### config.mk
export PLATFORM = ihp-sg13g2
export DESIGN_NAME = wb_fifo_port
export DESIGN_NICKNAME = d
export VERILOG_FILES = /design/src/rtl/wb_fifo_port.sv
export SDC_FILE = /design/constraint.sdc
export NUM_CORES = 1
export LEC_CHECK = 0
export BUFFER_PORTS_ARGS = -buffer_cell sg13g2_buf_2
export CORE_MARGIN = 20
export CORE_UTILIZATION = 30
export CTS_CLUSTER_DIAMETER = 200
export DETAILED_ROUTE_END_ITERATION = 16
export SKIP_LAST_GASP = 1
export SLEW_MARGIN = 15
export SYNTH_ARGS = -nofsm -noshare
export SYNTH_HDL_FRONTEND = slang
export SYNTH_SLANG_ARGS = --single-unit
### constraint.sdc
create_clock -name clk -period 2.1 [get_ports clk]
set_input_delay 0.42 -clock clk [delete_from_list [all_inputs] [get_ports clk]]
set_output_delay 0.42 -clock clk [all_outputs]
set_load 0.01 [all_outputs]
### src/rtl/wb_fifo_port.sv
// wb_fifo_port: Wishbone classic slave bridging to TX/RX FIFO streams; define WB_FIFO_PORT_ERR_EN for err_o instead of stalls
module wb_fifo_port #(
    parameter int DATA_WIDTH = 8,
    parameter int TX_DEPTH   = 16,
    parameter int RX_DEPTH   = 16
) (
    input  logic                  clk,
    input  logic                  rst,
    input  logic [1:0]            adr_i,
    input  logic [DATA_WIDTH-1:0] dat_i,
    output logic [DATA_WIDTH-1:0] dat_o,
    input  logic                  we_i,
    input  logic                  stb_i,
    input  logic                  cyc_i,
    output logic                  ack_o,
`ifdef WB_FIFO_PORT_ERR_EN
    output logic                  err_o,
`endif
    output logic [DATA_WIDTH-1:0] write_data,
    output logic                  write_valid,
    input  logic                  write_ready,
    input  logic [DATA_WIDTH-1:0] read_data,
    input  logic                  read_valid,
    output logic                  read_ready
);
    localparam int TAW = $clog2(TX_DEPTH);
    localparam int RAW = $clog2(RX_DEPTH);

    if (DATA_WIDTH < 4 || DATA_WIDTH < TAW + 1 || DATA_WIDTH < RAW + 1) begin : g_bad_width
        $error("wb_fifo_port: DATA_WIDTH too small");
    end
    if (TX_DEPTH < 2 || (1 << TAW) != TX_DEPTH || RX_DEPTH < 2 || (1 << RAW) != RX_DEPTH) begin : g_bad_depth
        $error("wb_fifo_port: depths must be powers of two, 2 or more");
    end

    logic [DATA_WIDTH-1:0] tx_mem [TX_DEPTH];
    logic [DATA_WIDTH-1:0] rx_mem [RX_DEPTH];
    logic [TAW-1:0] tx_wr, tx_rd;
    logic [RAW-1:0] rx_wr, rx_rd;
    logic [TAW:0] tx_cnt;
    logic [RAW:0] rx_cnt;
    logic [DATA_WIDTH-1:0] rdata, rd_mux;
    logic ack_q, err_q, ovf;
    logic tx_full, rx_full, rx_empty, req, data_wr, data_rd, blocked, accept;
    logic tx_push, tx_pop, rx_push, rx_pop, flush, clr;

    // Stream handshakes and bus decode; a full TX still accepts a write when the head leaves that cycle
    always_comb begin
        tx_full  = tx_cnt == (TAW+1)'(TX_DEPTH);
        rx_full  = rx_cnt == (RAW+1)'(RX_DEPTH);
        rx_empty = rx_cnt == '0;
        tx_pop   = write_valid & write_ready;
        rx_push  = read_valid & read_ready;
        req      = cyc_i & stb_i & ~ack_q & ~err_q;
        data_wr  = req & we_i & (adr_i == 2'd0);
        data_rd  = req & ~we_i & (adr_i == 2'd0);
        blocked  = (data_wr & tx_full & ~tx_pop) | (data_rd & rx_empty);
        accept   = req & ~blocked;
        tx_push  = accept & data_wr;
        rx_pop   = accept & data_rd;
        flush    = accept & we_i & (adr_i == 2'd1) & dat_i[1];
        clr      = accept & we_i & (adr_i == 2'd1) & dat_i[0];
        rd_mux   = adr_i == 2'd0 ? rx_mem[rx_rd] :
                   adr_i == 2'd1 ? DATA_WIDTH'({ovf, tx_cnt == '0, ~tx_full, ~rx_empty}) :
                   adr_i == 2'd2 ? DATA_WIDTH'(rx_cnt) :
                                   DATA_WIDTH'((TAW+1)'(TX_DEPTH) - tx_cnt);
    end

    assign ack_o       = ack_q;
    assign dat_o       = rdata;
    assign write_valid = tx_cnt != '0;
    assign write_data  = tx_mem[tx_rd];
    assign read_ready  = ~rx_full;

    // FIFO storage; contents need no reset since counts gate visibility
    always_ff @(posedge clk) begin
        if (tx_push) tx_mem[tx_wr] <= dat_i;
        if (rx_push) rx_mem[rx_wr] <= read_data;
    end

    // Pointers, counts, sticky overflow, ack and read-data register; flush beats stream traffic
    always_ff @(posedge clk) begin
        if (rst) begin
            tx_wr  <= '0;
            tx_rd  <= '0;
            tx_cnt <= '0;
            rx_wr  <= '0;
            rx_rd  <= '0;
            rx_cnt <= '0;
            ovf    <= 1'b0;
            ack_q  <= 1'b0;
            rdata  <= '0;
        end else begin
            ack_q <= accept;
            rdata <= accept & ~we_i ? rd_mux : rdata;
            ovf   <= (ovf & ~clr) | (read_valid & rx_full);
            if (flush) begin
                tx_wr  <= '0;
                tx_rd  <= '0;
                tx_cnt <= '0;
                rx_wr  <= '0;
                rx_rd  <= '0;
                rx_cnt <= '0;
            end else begin
                tx_wr  <= tx_push ? tx_wr + TAW'(1) : tx_wr;
                tx_rd  <= tx_pop ? tx_rd + TAW'(1) : tx_rd;
                tx_cnt <= tx_cnt + (TAW+1)'(tx_push) - (TAW+1)'(tx_pop);
                rx_wr  <= rx_push ? rx_wr + RAW'(1) : rx_wr;
                rx_rd  <= rx_pop ? rx_rd + RAW'(1) : rx_rd;
                rx_cnt <= rx_cnt + (RAW+1)'(rx_push) - (RAW+1)'(rx_pop);
            end
        end
    end

`ifdef WB_FIFO_PORT_ERR_EN
    assign err_o = err_q;
    // Error pulse replaces the stall for a blocked data access
    always_ff @(posedge clk) begin
        if (rst) err_q <= 1'b0;
        else     err_q <= req & blocked;
    end
`else
    assign err_q = 1'b0;
`endif
endmodule

==> results of run 1 <==
-- cell families after synthesis --
| kind of cell | synth area share [%] |
|---|---|
| buf+inv | 4.587 |
| flops | 56.21 |
| compound gates | 2.018 |
| xor+xnor | 1.055 |
| mux | 29.44 |
| simple gates | 6.669 |
| other cells | 0.02776 |
-- per-stage QoR --
step | hold WS (ns) | setup WS (ns) | cell area (um^2)
after global placement | 0.2991 | 0.2043 | 28590
after detailed placement | 0.2997 | 0.1950 | 28590
final | 0.3031 | 0.1805 | 30820
after CTS | 0.3079 | 0.1098 | 30820
after global routing | 0.3228 | 0.04196 | 30820
after floorplan | 0.2832 | 0.4834 | 28320
-- worst max-delay path: cells and delay by family (launching register included) --
kind | cells | cell delay, ns
flip-flops | 1 | 0.24
multiplexers | 2 | 0.48
buffers and inverters | 3 | 0.51
-- final cells by class --
| class | instances | share of cell area [%] |
|---|---|---|
| Timing Repair Buffer | 164 | 4.374 |
| Clock inverter | 1 | 0.03532 |
| Sequential cell | 300 | 47.69 |
| Multi-Input combinational cell | 613 | 33.24 |
| Tie cell | 300 | 7.065 |
| Clock buffer | 49 | 7.212 |
| Inverter | 22 | 0.3886 |
-- routing by layer --
| layer | vias up | track usage [%] |
|---|---|---|
| Metal2 | 3974 | 13.01 |
| Metal4 | 2 | 0 |
| Metal3 | 105 | 8.610 |
| Metal5 | - | 0.05170 |
| Metal1 | 4592 | - |
-- worst paths after layout --
check | start | endpoint | slack (ns)
setup / recovery | flip-flop | write_data[5] | 0.18
hold / removal | dat_o[5] | dat_o[5] | 0.30
setup reg to reg | rx_cnt[1] | rx_mem[1][2] | 0.34
hold reg to reg | dat_o[5] | dat_o[5] | 0.30
-- state kept, by name (all words and copies together) (netlist names), named ones only --
name    cells
ack_o       1
dat_o       8
ovf         1
rx_cnt      5
rx_mem    128
rx_rd       4
rx_wr       4
tx_cnt      5
tx_mem    128
tx_rd       4
tx_wr       4
-- placed cells by master, fill, tap and decap left out, types with 2 or more instances in the layout --
cell	synthesis	layout
a21o_1	4	4
or2_1	2	2
buf_1	75	104
buf_16	0	49
mux4_1	62	62
o21ai_1	15	15
nor2b_1	13	13
tiehi	1	300
nand3b_1	6	6
and3_1	2	2
nor2_1	43	43
buf_2	24	56
nand4_1	18	18
a221oi_1	11	11
buf_8	3	3
nand3_1	31	31
or3_1	2	2
and4_1	2	2
mux2_1	294	294
nor3_1	15	15
nor4_1	6	6
a21oi_1	10	10
and2_1	9	9
inv_1	22	22
dfrbpq_1	300	300
xnor2_1	10	10
nand2_1	24	24
nor3_2	2	2
xor2_1	9	9
nand2b_1	11	11
a22oi_1	7	7
nor4_2	2	2
or4_1	2	2
-- where the power goes --
part | internal [mW] | switching [mW]
Sequential | 8.23 | 0.174
Clock | 3.40 | 1.73
Combinational | 0.877 | 0.625
==> results.sh, run 1 <==
export IMPL_wl_metal2_um=24780
export IMPL_insertion_delay_ns=0.27
export IMPL_regArea_mm2=0.01470
export IMPL_clk_pin_slew_ns=0.02
export IMPL_dp_cells=1399
export IMPL_utilization_pct=35.93
export IMPL_fillers=5215
export IMPL_path_cells="buf_2 > buf_1 > mux4_1 > mux4_1 > buf_2"
export IMPL_yosysSeqAreaShare_pct=56.21
export IMPL_start_util_pct=30.48
export IMPL_wl_per_cell_um=31.59
export IMPL_grt_overflow_total=0
export IMPL_highest_layer="Metal5"
export IMPL_synth_warnings=1
export IMPL_drv_slew=0
export IMPL_antenna_found_initial=0
export IMPL_dr_first_iter_drc_count=346
export IMPL_synth_most_common_cell="dfrbpq_1"
export IMPL_grt_max_degree=9
export IMPL_status="complete, no violations"
export IMPL_n_antenna_cell=0
export IMPL_dp_hpwl_um=33470
export IMPL_port_buffers=43
export IMPL_maxCapViolCount=0
export IMPL_required_ns=1.68
export IMPL_drive_gt1_share_pct=7.937
export IMPL_clockRootBuffer="buf_16"
export IMPL_min_path_cells=2
export IMPL_worstMarginPinSlew_ns=0.9552
export IMPL_wl_metal3_um=20210
export IMPL_core_mm2=0.08578
export IMPL_cts_hold_buf=0
export IMPL_cts_buffer_depth=3
export IMPL_max_stage_delay_ns=0.28
export IMPL_synth_top_flop_cell="dfrbpq_1"
export IMPL_fp_dieW_um=335.2
export IMPL_cts_tree="built"
export IMPL_cts_buffers=47
export IMPL_ir_worst_vdd_mv=9.521
export IMPL_grt_pass1_wl_um=69210
export IMPL_cp_slowest_cell="mux4_1"
export IMPL_cts_sinks=300
export IMPL_num_rows=77
export IMPL_p_leak_nw=3625
export IMPL_drc_errors=0
export IMPL_area_delta_synth_final_pct=17.87
export IMPL_cp_max_fo=6
export IMPL_finalNonFillerCells=1449
export IMPL_viasPerCell=5.986
export IMPL_netlist_area_leader_share_pct=56.21
export IMPL_hold_viol_final=0
export IMPL_setup_violations=0
export IMPL_htreeDepth=3
export IMPL_hold_class="reg -> reg"
export IMPL_yosys_top_cells_count="dfrbpq_1, mux2_1, buf_1"
export IMPL_syn_cell_area_mm2=0.02615
export IMPL_powerDensity_mw_per_mm2=488.2
export IMPL_die_h_um=335.2
export IMPL_grt_pass1_vias=9395
export IMPL_synth_cell_types=34
export IMPL_n_tap_cell=0
export IMPL_vias=8673
export IMPL_fin_crit_ns=1.920
export IMPL_cts_resized=0
export IMPL_routed_wl_um=45780
export IMPL_finalNetCount=1473
export IMPL_grt_use_total_pct=5.312
export IMPL_netlist_instances=1055
export IMPL_synthTopCellsByArea="dfrbpq_1, mux2_1, mux4_1, buf_1, nor2_1"
export IMPL_cts_setup_buffers=0
export IMPL_cp_arrival_ns=1.50
export IMPL_worst_setup_path_type="reg -> out"
export IMPL_start_kind="flip-flop"
export IMPL_total_power_mw=15.05
export IMPL_multi_input_area_mm2=0.01024
export IMPL_grt_setup_unrepaired="false"
export IMPL_finalSetupTns_ns=0
export IMPL_cp_end_kind="primary output"
export IMPL_max_freq_mhz=521.0
export IMPL_die_area_mm2=0.1124
export IMPL_slew_headroom_pct=61.90
export IMPL_r2r_worst_path_cells=6
export IMPL_period_share_pct=91.41
export IMPL_ios=44
export IMPL_syn_area_per_cell_um2=24.78
export IMPL_gp_congestion=0.4672
export IMPL_wl_metal4_um=666
export IMPL_first_pass_iters=4
export IMPL_drv_fanout=0
export IMPL_synth_seq_cells=300
export IMPL_synth_top_cell_by_area="dfrbpq_1"
export IMPL_clock_skew_ns=0.006180
export IMPL_drt_antenna_violating_nets=0
No activity file was read; power rests on OpenSTA's default activity.
==> inputs of run 2 (changes only) <==
==> constraint.sdc (replaced) <==
create_clock -name clk -period 1.91 [get_ports clk]
set_input_delay 0.382 -clock clk [delete_from_list [all_inputs] [get_ports clk]]
set_output_delay 0.382 -clock clk [all_outputs]
set_load 0.01 [all_outputs]
==> results.sh, run 2 (synthesis results as in run 1) <==
export IMPL_reg2reg_slack_ns=0.14
export IMPL_period_share_pct=92.91
export IMPL_p_comb_share_pct=10.3
export IMPL_cp_end_kind="flip-flop"
export IMPL_hp_start="dat_o[5]"
export IMPL_cp_arrival_ns=1.91
export IMPL_core_mm2=0.08578
export IMPL_pwr_share_clk_pct=34.2
export IMPL_crit_reg2reg_launch="rx_cnt[1]"
export IMPL_clock_skew_ns=0.009059
export IMPL_cts_setup_buffers=0
export IMPL_drc_errors=0
export IMPL_grt_pass1_wl_um=68960
export IMPL_maxCapViolCount=0
export IMPL_dp_hpwl_um=33460
export IMPL_p_sw_mw=2.772
export IMPL_ir_worst_vdd_mv=6.260
export IMPL_gp_congestion=0.4666
export IMPL_stdcell_area_mm2=0.03092
export IMPL_start_kind="flip-flop"
export IMPL_cp_max_fo=8
export IMPL_grt_pass1_vias=9386
export IMPL_ios=44
export IMPL_powerDensity_mw_per_mm2=535.9
export IMPL_max_freq_mhz=563.5
export IMPL_finalNetCount=1473
export IMPL_num_rows=77
export IMPL_viasPerCell=5.912
export IMPL_cts_tree="built"
export IMPL_final_cell_mix="tiehi, dfrbpq_1, mux2_1, buf_2, buf_1"
export IMPL_drive_gt1_share_pct=9.793
export IMPL_p_seq_share_pct=55.6
export IMPL_status="complete, no violations"
export IMPL_grt_overflow_total=0
export IMPL_post_dp_cell_area_mm2=0.02866
export IMPL_die_area_mm2=0.1124
export IMPL_required_ns=2.05
export IMPL_antenna_found_initial=0
export IMPL_port_buffers=43
export IMPL_htreeDepth=3
export IMPL_hold_class="reg -> reg"
export IMPL_slew_headroom_pct=68.78
export IMPL_internal_power_mw=13.79
export IMPL_drv_slew=0
export IMPL_grt_use_total_pct=5.285
export IMPL_grt_setup_unrepaired="false"
export IMPL_fp_dieW_um=335.2
export IMPL_clk_pin_slew_ns=0.02
export IMPL_n_tap_cell=0
export IMPL_setup_violations=0
export IMPL_first_pass_iters=4
export IMPL_startpoint="rx_cnt[1]"
export IMPL_dr_first_iter_drc_count=315
export IMPL_die_h_um=335.2
export IMPL_clockRootBuffer="buf_16"
export IMPL_cts_hold_buf=0
export IMPL_cts_buffer_depth=3
export IMPL_fin_ws_ns=0.1354
export IMPL_area_delta_synth_final_pct=18.24
export IMPL_total_power_mw=16.57
export IMPL_grt_max_degree=9
export IMPL_final_common_cell="tiehi"
export IMPL_n_antenna_cell=0
export IMPL_start_util_pct=30.48
export IMPL_cts_sinks=300
export IMPL_whs_ns=0.3033
export IMPL_drv_fanout=0
export IMPL_worst_setup_path_type="reg -> reg"
export IMPL_cts_buffers=47
export IMPL_drt_antenna_violating_nets=0
export IMPL_routed_wl_um=45790
export IMPL_insertion_delay_ns=0.27
export IMPL_vias=8573
export IMPL_p_leak_nw=3621
export IMPL_dpl_worst_slack_ns=0.1232
export IMPL_finalSetupTns_ns=0
export IMPL_hold_viol_final=0
export IMPL_worstMarginPinSlew_ns=0.7829
export IMPL_wl_per_cell_um=31.58
export IMPL_fin_crit_ns=1.775
export IMPL_sw_frac_of_total_pct=16.73
[run 2: critical path, cell delays in order, from the launching register on]
cell,delay [ns]
dfrbpq_1,0.26
nor4_2,0.11
buf_1,0.13
a21o_1,0.21
nor3_1,0.25
nor2b_1,0.16
buf_1,0.29
mux2_1,0.23
[run 2: cell type report]
class / count / area, um^2
Clock buffer: 50 / 2246
Fill cell: 5210 / 54860
Clock inverter: 1 / 5.443
Tie cell: 300 / 2177
Multi-Input combinational cell: 613 / 10240
Inverter: 22 / 119.8
Timing Repair Buffer: 164 / 1426
Sequential cell: 300 / 14700
[run 2: final timing paths]
kind / to / cells after the start
setup reg to reg: rx_mem[14][6] / 7
setup / recovery: rx_mem[14][6] / 7
hold reg to reg: dat_o[5] / 2
hold / removal: dat_o[5] / 2
[run 2: metrics by stage]
step           std cells  utilization, %
3_5_place_dp        1399           33.41
6_report            1450           36.04
4_1_cts             1450           36.04
3_3_place_gp        1399           33.41
2_1_floorplan       1354               -
5_1_grt             1450           36.04
[run 2: timing repair]
item / in CTS / in global routing
setup endpoints to repair: 3 / 0
endpoints found under the hold margin: 0 / 0
gates resized for setup: 2 / 0
[run 2: layer usage]
metal	vias to the layer above	GRT usage (%)	part of all wire, %	routed length, um
Metal4	0	0.09088	1.8	835
Metal1	4584	-	-	-
Metal3	80	8.727	45	20390
Metal5	-	0	0	0
Metal2	3909	12.72	54	24560
[run 2: power groups by stage]
stage,registers (mW),clock network [mW],logic (mW)
3_5_place_dp,9.28,0,1.71
2_1_floorplan,9.20,0,1.36
3_3_place_gp,9.27,0,1.70
4_1_cts,9.21,5.72,1.72
5_1_grt,9.24,5.93,1.84
6_report,9.21,5.66,1.70
==> inputs of run 3 (changes only) <==
--- a/config.mk
+++ b/config.mk
@@ -7,9 +7,10 @@
 export LEC_CHECK = 0
 export BUFFER_PORTS_ARGS = -buffer_cell sg13g2_buf_2
 export CORE_MARGIN = 20
-export CORE_UTILIZATION = 30
+export CORE_UTILIZATION = 55
 export CTS_CLUSTER_DIAMETER = 200
 export DETAILED_ROUTE_END_ITERATION = 16
+export PLACE_DENSITY = 0.75
 export SKIP_LAST_GASP = 1
 export SLEW_MARGIN = 15
 export SYNTH_ARGS = -nofsm -noshare
==> results.sh, run 3 (synthesis results as in run 1) <==
export IMPL_status="complete, no violations"
export IMPL_die_h_um=258.0
export IMPL_area_delta_synth_final_pct=17.31
export IMPL_maxCapViolCount=0
export IMPL_finalSetupTns_ns=0
export IMPL_hold_viol_final=0
export IMPL_start_kind="flip-flop"
export IMPL_period_share_pct=93.11
export IMPL_viasPerCell=6.006
export IMPL_crit_reg2reg_launch="rx_cnt[2]"
export IMPL_gp_congestion=0.4813
export IMPL_drv_fanout=0
export IMPL_p_leak_nw=1172
export IMPL_fin_ws_ns=0.1317
export IMPL_max_freq_mhz=562.3
export IMPL_start_util_pct=56.81
export IMPL_final_cell_mix="tiehi, dfrbpq_1, mux2_1, buf_1, buf_2"
export IMPL_antenna_found_initial=0
export IMPL_drive_gt1_share_pct=8.747
export IMPL_clk_pin_slew_ns=0.03
export IMPL_slew_headroom_pct=67.14
export IMPL_grt_max_degree=9
export IMPL_routed_wl_um=43990
export IMPL_setup_violations=0
export IMPL_cp_slowest_cell="mux4_1"
export IMPL_cts_buffers=47
export IMPL_fp_dieW_um=258.0
export IMPL_critPathTopFamily="multiplexers"
export IMPL_utilization_pct=66.64
export IMPL_clock_skew_ns=0.01024
export IMPL_wl_per_cell_um=30.30
export IMPL_cts_hold_buf=0
export IMPL_worstMarginPinSlew_ns=0.8240
export IMPL_cp_arrival_ns=1.40
export IMPL_cts_buffer_depth=3
export IMPL_fin_crit_ns=1.778
export IMPL_num_rows=56
export IMPL_first_pass_iters=4
export IMPL_cts_tree="built"
export IMPL_powerDensity_mw_per_mm2=525.6
export IMPL_fillers=1992
export IMPL_path_cells="buf_8 > buf_2 > mux4_1 > mux4_1 > buf_2"
export IMPL_ir_worst_vdd_mv=4.730
export IMPL_core_mm2=0.04603
export IMPL_grt_pass1_vias=9580
export IMPL_cts_setup_buffers=0
export IMPL_grt_setup_unrepaired="false"
export IMPL_whs_ns=0.2423
export IMPL_ios=44
export IMPL_critPathBufInv=3
export IMPL_hp_start="rst"
export IMPL_required_ns=1.53
export IMPL_cp_end_kind="primary output"
export IMPL_dr_first_iter_drc_count=418
export IMPL_insertion_delay_ns=0.31
export IMPL_cp_max_fo=7
export IMPL_grt_pass1_wl_um=67970
export IMPL_hold_class="in -> reg"
export IMPL_vias=8721
export IMPL_dpl_worst_slack_ns=0.1406
export IMPL_clockRootBuffer="buf_8"
export IMPL_drt_antenna_violating_nets=0
export IMPL_port_buffers=43
export IMPL_max_stage_delay_ns=0.28
export IMPL_die_area_mm2=0.06658
export IMPL_drc_errors=0
export IMPL_htreeDepth=3
export IMPL_n_antenna_cell=0
export IMPL_dp_hpwl_um=32670
export IMPL_grt_overflow_total=0
export IMPL_finalNetCount=1476
export IMPL_grt_use_total_pct=8.793
export IMPL_drv_slew=0
export IMPL_n_tap_cell=0
export IMPL_final_common_cell="tiehi"
export IMPL_worst_setup_path_type="reg -> out"
export IMPL_cts_sinks=300
run 3: area by class of cell:
cell class	instances	area, um^2	share of cell area (%)
Clock buffer	49	2027	6.608
Timing Repair Buffer	167	1393	4.543
Tie cell	300	2177	7.098
Clock inverter	1	10.89	0.03549
Inverter	22	119.8	0.3904
Sequential cell	300	14700	47.93
Multi-Input combinational cell	613	10240	33.40
run 3: worst reg2reg max path: stages (launching register included):
cell and delay, ns:
dfrbpq_1 0.23, nor4_2 0.32, a21o_1 0.28, nor3_1 0.12, nand2_1 0.05, buf_1 0.29, mux2_1 0.24
run 3: where the power goes:
group	internal, mW	switching (mW)
combinational	0.960	0.713
clock	3.38	1.83
sequential	9.05	0.178
run 3: final timing paths:
path | to | slack [ns] | cells after the start
min | ovf | 0.24 | 2
max | write_data[2] | 0.13 | 5
min reg2reg | ovf | 0.31 | 2
max reg2reg | rx_mem[5][3] | 0.26 | 6
run 3: per-stage QoR:
step	power [mW]	instance area, um^2	std cells
after detailed placement	10.96	28630	1402
after floorplan	10.56	28320	1354
after global routing	16.55	30670	1452
final	16.12	30670	1452
after CTS	16.15	30670	1452
after global placement	10.93	28630	1402
run 3: metal layers:
layer	share of wire [%]	routed length (um)	vias to the layer above	track usage [%]
Metal5	0	0	-	0
Metal4	1.8	783	0	0.08517
Metal3	47	20680	131	15.09
Metal2	51	22530	3989	20.53
Metal1	-	-	4601	-
run 3: repair_timing:
item	in CTS	in global routing
cloned	0	0
resized for setup	1	3
pin swaps	0	0
endpoints found under the setup margin	1	6
